===== src/rtl/past_tap_pkg.sv =====
// Shared defaults and sizing helper for the past-value tap and related monitor blocks.
// Latency: n/a (declarations only).
// Backpressure: n/a.
package past_tap_pkg;

  localparam int DEF_WIDTH = 4;
  localparam int DEF_DEPTH = 4;

  // Width of a select/count that must represent every value 0..depth inclusive.
  function automatic int sel_width(input int depth);
    return $clog2(depth + 1);
  endfunction

endpackage


===== src/rtl/sat_counter.sv =====
// Up-counter that saturates at MAX, with a synchronous clear that wins over increment.
// Latency: count visible one clk after the increment edge.
// Backpressure: none; increments at MAX are absorbed silently.
module sat_counter #(
  parameter int W   = 3,
  parameter int MAX = 4
) (
  input  logic         clk,
  input  logic         rst_n,
  input  logic         clr_i,
  input  logic         inc_i,
  output logic [W-1:0] cnt_o
);

  localparam logic [W-1:0] MAX_V = W'(MAX);

  logic [W-1:0] cnt_d;
  logic [W-1:0] cnt_q;

  // Next count: clear first, otherwise step up until the ceiling is reached.
  always_comb begin
    cnt_d = cnt_q;
    if (clr_i) begin
      cnt_d = '0;
    end else if (inc_i && (cnt_q != MAX_V)) begin
      cnt_d = cnt_q + W'(1);
    end
  end

  // Count register.
  always_ff @(posedge clk or negedge rst_n) begin
    if (!rst_n) begin
      cnt_q <= '0;
    end else begin
      cnt_q <= cnt_d;
    end
  end

  assign cnt_o = cnt_q;

endmodule


===== src/rtl/past_value_tap.sv =====
// Synthesizable $past(din, N, gate): gated shift history with run-time look-back select.
// Latency: a sample taken at a gated edge is readable at sel=1 right after that edge; outputs are combinational.
// Backpressure: none; the tap is a passive observer and samples on every gated edge.
module past_value_tap
  import past_tap_pkg::*;
#(
  parameter int WIDTH = DEF_WIDTH,
  parameter int DEPTH = DEF_DEPTH,
  parameter int SELW  = sel_width(DEPTH)
) (
  input  logic             clk,
  input  logic             rst_n,
  input  logic             clear_i,
  input  logic             gate_i,
  input  logic [WIDTH-1:0] din_i,
  input  logic [SELW-1:0]  sel_i,
  output logic [WIDTH-1:0] past_o,
  output logic             past_valid_o,
  output logic             sel_err_o,
  output logic [SELW-1:0]  fill_o,
  output logic             stable_o,
  output logic             changed_o
);

  // hist_q[0] is the most recent gated sample, hist_q[DEPTH-1] the oldest.
  logic [DEPTH-1:0][WIDTH-1:0] hist_d;
  logic [DEPTH-1:0][WIDTH-1:0] hist_q;
  logic [SELW-1:0]             fill;

  // History update: flush on clear (dropping any simultaneous sample), shift on gate, else hold.
  always_comb begin
    hist_d = hist_q;
    if (clear_i) begin
      hist_d = '0;
    end else if (gate_i) begin
      hist_d[0] = din_i;
      for (int k = 1; k < DEPTH; k++) begin
        hist_d[k] = hist_q[k-1];
      end
    end
  end

  // History register; reset reads back as zeros, the same default $past gives.
  always_ff @(posedge clk or negedge rst_n) begin
    if (!rst_n) begin
      hist_q <= '0;
    end else begin
      hist_q <= hist_d;
    end
  end

  // Number of valid entries; only gated edges count, clear restarts from zero.
  sat_counter #(
    .W   (SELW),
    .MAX (DEPTH)
  ) u_fill (
    .clk   (clk),
    .rst_n (rst_n),
    .clr_i (clear_i),
    .inc_i (gate_i),
    .cnt_o (fill)
  );

  // Look-back mux: sel=0 is a pass-through, out-of-range selects read as invalid zero.
  always_comb begin
    past_o       = '0;
    past_valid_o = 1'b0;
    sel_err_o    = (sel_i > SELW'(DEPTH));
    if (sel_i == '0) begin
      past_o       = din_i;
      past_valid_o = 1'b1;
    end else if (!sel_err_o) begin
      for (int k = 0; k < DEPTH; k++) begin
        if (sel_i == SELW'(k + 1)) begin
          past_o = hist_q[k];
        end
      end
      past_valid_o = (fill >= sel_i);
    end
  end

  // Stable/changed compare the live input with the newest sample; both quiet until one exists.
  always_comb begin
    stable_o  = 1'b0;
    changed_o = 1'b0;
    if (fill != '0) begin
      stable_o  = (din_i == hist_q[0]);
      changed_o = (din_i != hist_q[0]);
    end
  end

  assign fill_o = fill;

endmodule


===== config.mk =====
export PLATFORM = ihp-sg13g2
export DESIGN_NAME = past_value_tap
export DESIGN_NICKNAME = d
export VERILOG_FILES = /design/src/rtl/past_tap_pkg.sv /design/src/rtl/sat_counter.sv /design/src/rtl/past_value_tap.sv
export SDC_FILE = /design/constraint.sdc
export NUM_CORES = 1
export LEC_CHECK = 0
export ABC_AREA = 1
export ABC_CLOCK_PERIOD_IN_PS = 800
export CORE_UTILIZATION = 56
export CTS_CLUSTER_DIAMETER = 150
export CTS_CLUSTER_SIZE = 8
export DETAILED_ROUTE_END_ITERATION = 8
export DONT_BUFFER_PORTS = 1
export PLACE_DENSITY_LB_ADDON = 0.1
export RECOVER_POWER = 25
export SLEW_MARGIN = 20
export SYNTH_ARGS = -nofsm -noshare
export SYNTH_HDL_FRONTEND = slang
export SYNTH_HIERARCHICAL = 1
export SYNTH_SLANG_ARGS = --single-unit

===== constraint.sdc =====
create_clock -name clk -period 0.8 [get_ports clk]
set_clock_uncertainty 0.05 [all_clocks]
set_input_delay 0.08 -clock clk [delete_from_list [all_inputs] [get_ports clk]]
set_output_delay 0.08 -clock clk [all_outputs]
set_load 0.01 [all_outputs]

* After elaboration in Yosys (flattened, before gate mapping)
Index checks and enable logic that the tools add are counted.
Storage, ports and cells: flip-flop bits (word level) 19, bits of input ports 11, output and inout bits 11, word-level logic and storage cells 34
Operators by class: add/subtract/negate cells 1, order comparisons 2, eq/ne operators 7, muxes and demuxes 14, reductions and logical operators 5
Operators by type and width (number):
- 16-bit two-way mux | 2
- 4-bit two-way mux | 6
- 3-bit by 2-bit equality test with 1-bit output (second input constant) | 2
- 3-bit two-way mux | 2
- 4-bit equality test | 1
- 1-bit two-way mux | 4
- 4-bit inequality test | 1
- 2-bit nonzero test | 2
- 3-bit by 1-bit adder with 3-bit output (second input constant) | 1
- 3-bit by 1-bit equality test with 1-bit output (second input constant) | 1
- 3-bit equality test (second input constant) | 1
- 3-bit >= comparator | 1
- 3-bit greater-than comparator (second input constant) | 1
- 3-bit zero test | 1
- 3-bit inequality test (second input constant) | 1
- 3-bit nonzero test | 1
- 1-bit logical AND | 1

* Logic depth before layout (Yosys ltp)
Gate-level depths: netlist (run 1).
depth after elaboration 7, mapped depth 6, mapped depth without buffers 6

* Hierarchy
Netlist (run 1), hierarchy kept.
Modules (own cells, without submodules):
- past_value_tap | times used 1, cells an instance 133, area each 1885.2 µm², sequential area each 783.8 µm²
- sat_counter | times used 1, cells an instance 18, area each 281.2 µm², sequential area each 147.0 µm²

* Least setup slack after synthesis (run 1)
OpenSTA, ideal clock, no wires.
path kind reg-to-reg, from reg u_fill.cnt_q[1] (netlist: u_fill/cnt_o[1]), to reg u_fill.cnt_q[2] (netlist: u_fill/cnt_o[2]), library setup time 0.118 ns, data arrival time 0.479 ns, data required time 0.632 ns, slack 0.153 ns, cell stages (with the launch flop) 5, buffers on the path 0, clock period less this slack 0.647 ns, path through dfrbpq_1 > nor2b_2 > nand2_2 > nand2_2 > nor2b_2
On the way: longest elaborated chain between the ends 3, elaborated cells on any way between the ends 6, those cells by class add/sub (1); eq/ne (1); mux (2); reduce/logical (2)
RTL lines:
- start: declaration | RTL line sat_counter.sv:18 | logic [W-1:0] cnt_q;
- start signal: assignment | RTL line sat_counter.sv:35 | cnt_q <= cnt_d;
- 3-bit by 1-bit adder with 3-bit output or 3-bit inequality test (tied branches) | RTL line sat_counter.sv:26, sat_counter.sv:25
- 3-bit two-way mux or 1-bit logical AND (tied branches) | RTL line sat_counter.sv:25 | end else if (inc_i && (cnt_q != MAX_V)) begin
- 3-bit two-way mux or 2-bit nonzero test (tied branches)
Several ways; a longest one is shown, not always the timed one. The select of a mux whose other input is x is not followed. A chain may end at the register's enable or synchronous reset.

* Final worst setup path (run 1)
from reg hist_q[0] (netlist bit), to out stable_o
On the way: longest elaborated chain between the ends 2
RTL lines:
- start: declaration | RTL line past_value_tap.sv:27 | logic [DEPTH-1:0][WIDTH-1:0] hist_q;
- start signal: assignment | RTL line past_value_tap.sv:48 | hist_q <= hist_d;
- 4-bit equality test | RTL line past_value_tap.sv:87 | stable_o = (din_i == hist_q[0]);
- 1-bit two-way mux | RTL line past_value_tap.sv:86 | if (fill != '0) begin
- end: declaration | RTL line past_value_tap.sv:21 | output logic stable_o,
No other way between the ends.

==> metrics.txt, run 1 <==
Tap Cells=0; post-route cell area=2410 um^2; I/O Buffers=0; initial antenna violation count=0; worst vdd ir=4270 uV; die height=97.2 um; post-DP HPWL=2790 um; Hold Slack=-91.5 ps; Worst EP arrival=720 ps; WHS Path Cells=1; status=finished, violations left; Initial Utilization=57.8%; post-synthesis net count=162; worst hold endpoint=hist_q[13]; Leakage=93.0 nW; Non-Filler Instances=between 150 and 200; fin worst setup slack=-46.8 ps; num ports=22; placed instance area=2090 um^2; RD Place Congestion=0.509; TritonCTS Buffers=5; CTS max path bufs=2; Period Utilization, post-route=106%; # rows=16; endpoints failing hold=37; Setup CP Type=reg2out; vias in the first global route=1121; detailed-route vias per instance=around 6; Max Cap Viol=0; ANT cells=0; gr usage total=approximately 6.4%; routed len/inst=approximately 23 um; RSZ-0062 raised after global routing=true; register bit total from synthesis=19; CTS Sinks=19; Mapped Area=2170 um^2; fin nets=roughly 190; filler cell count=214; Top FF cell, synth=dfrbpq_1; post-route ant nets=0; Yosys cell types=21; slew margin rel.=92.8%; global-route wire length before repair=6490 um; Mapped Cells=151; die outline width=97.2 um; Crit Path Max Fanout=3; minimum clock period=847 ps; HP Class=in2reg; average size of a mapped cell=14.3 um^2; share of cells above drive strength 1=29.7%; sequential cell area fraction in the yosys report=between 40% and 50%; max-fanout violation count=0; FF-to-FF End=u_fill/cnt_o[2]; pin count of the biggest net entering global routing=25; Final Slew Violations=0; CTS tree=done; Die ar.=9450 um^2; final wirelength=between 4000 and 5000 um; synthesis warning total=4; DR vias=1052; Hold Startpoint=gate_i; final setup violation count=3; Required @ worst endpoint=about 670 ps; core footprint=~3700 um^2; Synth top area share=43.0%; clock root cell=buf_2; post-synth top area cell=dfrbpq_1; reg2reg start=u_fill/cnt_o[0]; pre-CTS setup slack=~93 ps; Detailed Route Iter0 Violations=50; R2R setup slack=70 ps; fmax=1180 MHz; DRC=0; failing checks=hold timing, setup timing; drt pass-1 iters=4; placed cells=between 150 and 200; worst-margin pin slew=~180 ps; Worst setup EP type=output pin; PD cells=777 nW/um^2; Worst setup SP type=flip-flop; Layout area overhead=11.3%; sequential cell area=between 900 and 1000 um^2; most frequent cell after synthesis=nand3_1; clock transition at the registers of the reported paths=60 ps; R2R depth=6; # H-tree levels=2; largest cells by area after synthesis=dfrbpq_1 (43%), nand3_1 (9.6%), o21ai_1 (7.5%), nor2_1 (5.4%), inv_1 (4.8%); Multi-input gate area=approximately 1000 um^2; hold buffer count at cts=6; synth cell count leaders=nand3_1 (23), dfrbpq_1 (19), inv_1 (19), o21ai_1 (18), nor2_1 (16); worst skew pair latency=about 190 ps; grt ovf=0
[logic make-up after synthesis]
family,Yosys count,share of synthesized area [%]
AOI/OAI and AO/OA,25,10.5
buffers and inverters,28,12.6
and+or+nand+nor,75,31.2
DFF,19,43.0
xor gates and xnor gates,4,2.68
[cell usage in the layout (no fill, tap or decap)]
| cell | count |
|---|---|
| a21oi_2 | 1 |
| buf_4 | 1 |
| buf_2 | 8 |
| nor3_1 | 1 |
| dlygate4sd2_1 | 1 |
| nand3_1 | 23 |
| nand4_1 | 4 |
| buf_8 | 1 |
| nor2_1 | 12 |
| nand2_2 | 11 |
| nor2b_2 | 4 |
| dfrbpq_1 | 8 |
| a21oi_1 | 6 |
| o21ai_1 | 18 |
| nor3_2 | 3 |
| nor2b_1 | 2 |
| inv_2 | 4 |
| inv_1 | 18 |
| nor2_2 | 6 |
| inv_8 | 1 |
| dfrbpq_2 | 11 |
| buf_1 | 13 |
| nand2b_2 | 1 |
| dlygate4sd3_1 | 5 |
| nand2_1 | 8 |
| xnor2_1 | 4 |
[metal layers]
| metal | wire length, um | part of all wire (%) | global-route usage, % |
|---|---|---|---|
| Metal5 | 2 | 0.050 | 0 |
| Metal4 | 139 | 3.5 | 0.318 |
| Metal3 | 1810 | 45 | 10.5 |
| Metal2 | 2050 | 51 | 15.2 |
[through the flow]
step / setup TNS (ps) / utilization (%) / total power [mW]
2_1_floorplan: 0 / - / 1.50
3_3_place_gp: 0 / 55.7 / 1.50
3_5_place_dp: 0 / 55.7 / 1.50
4_1_cts: -428 / 61.6 / 1.86
5_1_grt: -493 / 64.4 / 1.95
6_report: -106 / 64.4 / 1.87
[flip-flops by register name, summed over array words and instances (netlist names)]
register / flops
u_fill/cnt_o: 3
hist_q: 16
[final cells by class]
| type | count | share of cell area [%] |
|---|---|---|
| repair buffers | 24 | 10.6 |
| clock buffers | 5 | 1.88 |
| flip-flops and latches | 19 | 39.4 |
| inverters | 22 | 5.79 |
| multi-input cells | 104 | 42.1 |
| clock inverters | 1 | 0.226 |
[power by group]
part | internal [mW] | total, mW | switching, mW
clock network | 0.128 | 0.333 | 0.205
logic | 0.0874 | 0.192 | 0.104
registers | 1.33 | 1.35 | 0.0185
[worst max path at each step]
| stage | from | endpoint | slack, ps | depth (start not counted) |
|---|---|---|---|---|
| 2_1_floorplan | u_fill/cnt_o[1] | u_fill/cnt_o[2] | 150 | 4 |
| 3_3_place_gp | hist_q[0] | stable_o | 110 | 3 |
| 3_5_place_dp | hist_q[0] | stable_o | 90 | 3 |
| 4_1_cts | hist_q[1] | changed_o | -60 | 4 |
| 5_1_grt | hist_q[1] | stable_o | -120 | 3 |
| 6_report | hist_q[0] | stable_o | -50 | 3 |
[critical path, stage by stage (launching register included)]
cell      delay (ps)
dfrbpq_2         210
xnor2_1          100
nand2_2           80
nor3_2           140
[timing repair]
action | 4_1_cts | 5_1_grt
setup buffers | 3 | 8
setup endpoints to repair | 5 | 25
gates resized for setup | 15 | 17
pin swaps | 8 | 13
hold endpoints to repair | 38 | 37
No activity file was read; power rests on OpenSTA's default activity.
==> run 2, diff against run 1 <==
--- a/config.mk
+++ b/config.mk
@@ -5,12 +5,12 @@
 export SDC_FILE = /design/constraint.sdc
 export NUM_CORES = 1
 export LEC_CHECK = 0
-export ABC_AREA = 1
 export ABC_CLOCK_PERIOD_IN_PS = 800
-export CORE_UTILIZATION = 56
+export CORE_AREA = 18 18 81 84
 export CTS_CLUSTER_DIAMETER = 150
 export CTS_CLUSTER_SIZE = 8
 export DETAILED_ROUTE_END_ITERATION = 8
+export DIE_AREA = 0 0 99 102
 export DONT_BUFFER_PORTS = 1
 export PLACE_DENSITY_LB_ADDON = 0.1
 export RECOVER_POWER = 25
==> metrics.txt, run 2 <==
gr busiest metal=Metal2; CTS Sinks=19 (unchanged); post-DP HPWL=2340 um (-16%); placed cells=128 (-16%); RD Place Congestion=0.453 (-11%); drt pass-1 iters=4 (unchanged); Non-Filler Instances=150 (-14%); Detailed Route Iter0 Violations=49 (-2.0%); worst skew pair latency=200 ps (about the same); final setup violation count=7 (+4); final core utilization=57.0% (-7.4 points); placed instance area=2010 um^2 (-3.6%); Tap Cells=0 (unchanged); Mapped Cells=125 (-17%); CP Cell Sequence=xor2_1, nor4_2, nor2b_2; Layout area overhead=13.9%; PD cells=817 nW/um^2 (+5.1%); post-synthesis net count=136 (-16%); share of cells above drive strength 1=17.3% (-12 points); post-synthesis simple-gate area fraction=24.3% (-7.0 points); post-synthesis mux area share=7.42% (+7.4 points); grt ovf=0 (unchanged); CTS tree=done; CP max stage delay=200 ps (about the same); clock transition at the registers of the reported paths=60 ps (about the same); # rows=17 (+1); GR Layer Usage Metal3=8.58% (-2.0 points); register bit total from synthesis=19 (unchanged); sequential cell area fraction in the yosys report=46.4% (+3.5 points); compound-cell area share of the yosys netlist=12.5% (+2.0 points); gr usage total=5.17% (-1.2 points); pre-CTS setup slack=26.5 ps (-66.9 ps); Worst setup SP type=flip-flop; grt Metal2 use=12.5% (-2.8 points); worst-margin pin slew=182 ps (+1.55 ps); Required @ worst endpoint=670 ps (about the same); initial antenna violation count=0 (unchanged); Period Utilization, post-route=123% (+17 points); Setup CP Type=reg2out; setup TNS=-983 ps (-877 ps); TritonCTS Buffers=5 (unchanged); RSZ-0062 raised after global routing=true; num ports=22 (unchanged); ANT cells=0 (unchanged); Worst EP arrival=860 ps (+140 ps); worst vdd ir=9050 uV (+110%); slew margin rel.=92.7% (about the same); average size of a mapped cell=16.0 um^2 (+12%); Crit Path Max Fanout=2 (-1); HP Class=in2reg; global-route wire length before repair=5590 um (-14%); vias in the first global route=927 (-17%); largest cells by area after synthesis=dfrbpq_1 (46%), nand2b_1 (9.1%), a21oi_1 (7.7%), nand2_1 (6.9%), mux2_1 (4.5%); Max Cap Viol=0 (unchanged); fin worst setup slack=-186 ps (-140 ps); Die ar.=10100 um^2 (+6.9%); Initial Utilization=50.0% (-7.8 points); Pwr Total=1.87 mW (-0.40%); xor/xnor share of the synthesized area=4.34% (+1.7 points); pin count of the biggest net entering global routing=37 (+48%); Hold Slack=-62.5 ps (+29.0 ps); hold buffer count at cts=6 (unchanged); core footprint=4010 um^2 (+7.1%); DRC=0 (unchanged); most frequent cells in the layout=nand2b_1 (20), nand2_1 (18), a21oi_1 (17); endpoints failing hold=17 (-54%); failing checks=hold timing, setup timing; Mapped Area=2000 um^2 (-7.5%); fin nets=162 (-13%); I/O Buffers=0 (unchanged); Crit-path slowest cell=dfrbpq_2; Yosys cell types=22 (+4.8%); Worst setup EP type=output pin; CTS max path bufs=2 (unchanged); Final Slew Violations=0 (unchanged); die outline width=99 um (+1.9%); fmax=1010 MHz (-14%); final wirelength=3570 um (-11%); DR vias=911 (-13%); Metal4 global-route usage=0% (-0.32 points); # H-tree levels=2 (unchanged); post-route ant nets=0 (unchanged); minimum clock period=986 ps (+140 ps); Largest register FFs=16 (unchanged); Synth top area share=46.4% (+3.5 points); most frequent cell after synthesis=nand2b_1; synth cell count leaders=nand2b_1 (20), dfrbpq_1 (19), nand2_1 (19), a21oi_1 (17), nor2_1 (7); status=finished, violations left; Leakage=117 nW (+26%); clock root cell=buf_2; main combinational cell family by area after synthesis=simple AND/OR/NAND/NOR gates; most common cell after layout, fill and taps aside=nand2b_1; synthesis warning total=4 (unchanged); routed len/inst=23.8 um (+4.1%); post-route cell area=2280 um^2 (-5.3%); Top FF cell, synth=dfrbpq_1; die height=102 um (+4.9%); detailed-route vias per instance=6.07 (+1.0%); max-fanout violation count=0 (unchanged); post-synth top area cell=dfrbpq_1; Reg with most FFs=hist_q
## run 2: changes by cell type in the layout (fill, tap and decap cells not counted), moves of 11 or more
cell,change
o21ai_1,-14
nand3_1,-20
inv_1,-14
a21oi_1,+11
nand2b_1,+20
## run 2: critical path: cells and delay by family, from the launching register on
kind,cells,cell delay (ps)
simple gates,2,360
flops,1,200
xor+xnor,1,100
## run 2: cell type report
class,instances,area (um^2)
clock buffer,5,45.4
inverter,3,16.3
multi-input combinational,96,991
fill,239,1730
timing repair buffer,26,287
sequential,19,940
clock inverter,1,5.44
## run 2: cell families after synthesis
| group | count (synthesis) |
|---|---|
| DFF | 19 |
| muxes | 7 |
| buffers and inverters | 10 |
| AOI/OAI and AO/OA | 26 |
| xor gates and xnor gates | 6 |
| and+or+nand+nor | 57 |
## run 2: power by group
part | switching [mW] | internal [mW] | total (mW)
Sequential | 0.0119 | 1.31 | 1.33
Clock | 0.211 | 0.128 | 0.339
Combinational | 0.0858 | 0.115 | 0.201
Total | 0.308 | 1.56 | 1.87
## run 2: path summary, 6_finish.rpt
| kind | start | to | slack (ps) | depth (start not counted) |
|---|---|---|---|---|
| worst max register to register | u_fill/cnt_o[1] | u_fill/cnt_o[2] | 70 | 4 |
| worst min-delay path | gate_i | hist_q[4] | -60 | 2 |
| min in group asynchronous | rst_n | u_fill/cnt_o[1] | 500 | 2 |
| worst min register to register | hist_q[14] | hist_q[14] | 260 | 2 |
| worst max-delay path | hist_q[2] | stable_o | -190 | 3 |
| max in group asynchronous | rst_n | hist_q[13] | 10 | 3 |
## run 2: per-layer routing
layer	wire length [um]	share of wire (%)
Metal5	0	0
Metal3	1710	48
Metal4	15	0.42
Metal2	1850	52
## run 2: what timing repair did
| action | CTS | global route |
|---|---|---|
| resized for setup | 9 | 9 |
| endpoints found under the setup margin | 7 | 39 |
| hold endpoints to repair | 38 | 17 |
| pin swaps | 5 | 3 |
| setup buffers | 3 | 1 |
==> run 3, diff against run 2 <==
--- a/config.mk
+++ b/config.mk
@@ -6,15 +6,13 @@
 export NUM_CORES = 1
 export LEC_CHECK = 0
 export ABC_CLOCK_PERIOD_IN_PS = 800
-export CORE_AREA = 18 18 81 84
+export CORE_UTILIZATION = 25
 export CTS_CLUSTER_DIAMETER = 150
 export CTS_CLUSTER_SIZE = 8
 export DETAILED_ROUTE_END_ITERATION = 8
-export DIE_AREA = 0 0 99 102
 export DONT_BUFFER_PORTS = 1
 export PLACE_DENSITY_LB_ADDON = 0.1
 export RECOVER_POWER = 25
-export SLEW_MARGIN = 20
 export SYNTH_ARGS = -nofsm -noshare
 export SYNTH_HDL_FRONTEND = slang
 export SYNTH_HIERARCHICAL = 1
==> metrics.txt, run 3 (same netlist as run 2, synthesis figures left out) <==
final wirelength=4470 um (+25%); Worst setup SP type=input port; Initial Utilization=25.8% (-24 points); worst vdd ir=4280 uV (-53%); most common cell after layout, fill and taps aside=nand2b_1; Worst EP arrival=820 ps (-40 ps); Setup CP Type=in2async; DRC=0 (unchanged); PD cells=851 nW/um^2 (+4.2%); R2R setup slack=30 ps (-40 ps); Pint=1.68 mW (+8.1%); most frequent cells in the layout=nand2b_1 (20), nand2_1 (17), a21oi_1 (17); CP max stage delay=740 ps (+540 ps); sequential share of power=65.5% (-5.6 points); ANT cells=0 (unchanged); post-route ant nets=0 (unchanged); CTS Sinks=19 (unchanged); final setup violation count=42 (+35); Worst setup EP type=async pin; WP buf/inv=1 (+1); post-route cell area=2380 um^2 (+4.4%); global-route wire length before repair=6110 um (+9.3%); cell family with most CP delay=buffers and inverters; Comb pwr share=11.7% (+0.9 points); clock share of power=22.8% (+4.6 points); Max Cap Viol=0 (unchanged); worst skew pair latency=190 ps (about the same); switching share of power=17.1% (+0.54 points); Leakage=345 nW (+200%); fmax=1040 MHz (+2.2%); core footprint=7760 um^2 (+94%); minimum clock period=965 ps (-21.6 ps); CTS tree=done; HP Class=in2reg; endpoints failing hold=0 (-17); Layout area overhead=18.9%; RD Place Congestion=0.454 (+0.11%); I/O Buffers=0 (unchanged); Reg with most FFs=hist_q; routed len/inst=29.0 um (+22%); Period Utilization, post-route=121% (-2.7 points); CP Cell Sequence=dlygate4sd3_1; Final Slew Violations=0 (unchanged); fin nets=166 (+2.5%); Detailed Route Iter0 Violations=75 (+53%); share of cells above drive strength 1=15.6% (-1.7 points); reg2reg start=u_fill/cnt_o[0]; Die ar.=15500 um^2 (+54%); gr usage total=3.74% (-1.4 points); grt ovf=0 (unchanged); max-fanout violation count=3 (+3); # rows=23 (+6); TritonCTS Buffers=5 (unchanged); Hold Startpoint=gate_i; drt pass-1 iters=2 (-2); slew margin rel.=77.2% (-16 points); FF-to-FF End=u_fill/cnt_o[1]; worst-margin pin slew=572 ps (+390 ps); CTS max path bufs=2 (unchanged); pin count of the biggest net entering global routing=37 (unchanged); worst hold endpoint=u_fill/cnt_o[1]; die height=125 um (+22%); # H-tree levels=2 (unchanged); Required @ worst endpoint=660 ps (about the same); Net Sw Power=0.346 mW (+12%); Crit Path Max Fanout=19 (+17); DR vias=904 (-0.77%); RSZ-0062 raised after global routing=true; vias in the first global route=904 (-2.5%); clock transition at the registers of the reported paths=40 ps (-20 ps); Crit-path slowest cell=dlygate4sd3_1; Tap Cells=0 (unchanged); die outline width=125 um (+26%); detailed-route vias per instance=5.87 (-3.3%); fin worst setup slack=-165 ps (+21.6 ps); WHS Path Cells=3 (+1); post-DP HPWL=2670 um (+14%); failing checks=fanout limit, setup timing; Largest register FFs=16 (unchanged); R2R depth=6 (+2); num ports=22 (unchanged); clock root cell=buf_4; placed instance area=2020 um^2 (+0.27%); initial antenna violation count=0 (unchanged); pre-CTS setup slack=8.37 ps (-18.1 ps); status=finished, violations left
## run 3: cell count changes in the layout (fill, tap and decap cells not counted), moves of 2 or more
cell,previous run,this run
buf_2,12,5
buf_4,2,6
buf_1,10,12
buf_8,1,3
dfrbpq_1,14,16
dfrbpq_2,5,3
dlygate4sd3_1,6,8
## run 3: area by class of cell
cell class,instances,area [um^2]
Fill cell,532,5380
Inverter,3,16.3
Multi-Input combinational cell,96,991
Clock inverter,1,5.44
Sequential cell,19,936
Timing Repair Buffer,30,363
Clock buffer,5,72.6
## run 3: routing by layer
metal	track usage [%]	wire, um
Metal2	8.74	2330
Metal3	6.47	2140
Metal4	0	0
Metal5	0	0
## run 3: what timing repair did
action | CTS | global route
resized for setup | 9 | 11
setup buffers | 4 | 2
hold buffers | 5 | 4
setup endpoints to repair | 7 | 24
pin swaps | 11 | 3
endpoints found under the hold margin | 38 | 35
## run 3: worst max path at each step
stage / from / to / slack [ps] / cells past startpoint
after floorplan: u_fill/cnt_o[1] / past_valid_o / 60 / 3
after global placement: hist_q[0] / stable_o / 10 / 3
after detailed placement: hist_q[0] / stable_o / 8 / 3
after CTS: hist_q[0] / stable_o / -180 / 3
after global routing: hist_q[0] / stable_o / -240 / 3
final: rst_n / u_fill/cnt_o[2] / -160 / 1
## run 3: power by group through the flow
stage | clock network (mW) | logic (mW) | registers, mW
CTS | 0.477 | 0.176 | 1.33
floorplan | 0 | 0.131 | 1.35
global route | 0.530 | 0.259 | 1.33
global placement | 0 | 0.139 | 1.34
finish | 0.462 | 0.237 | 1.33
detailed placement | 0 | 0.139 | 1.34
## run 3: metrics by stage
stage / power, mW / setup TNS (ps) / utilization (%) / std cells / hold slack [ps]
2_1_floorplan: 1.48 / 0 / - / 125 / 82.7
3_3_place_gp: 1.48 / 0 / 26.0 / 131 / 96.3
3_5_place_dp: 1.48 / 0 / 26.0 / 131 / 96.8
4_1_cts: 1.98 / -1360 / 28.7 / 146 / -60.7
5_1_grt: 2.12 / -7580 / 30.7 / 154 / 5.01
6_report: 2.03 / -5420 / 30.7 / 154 / 0.551
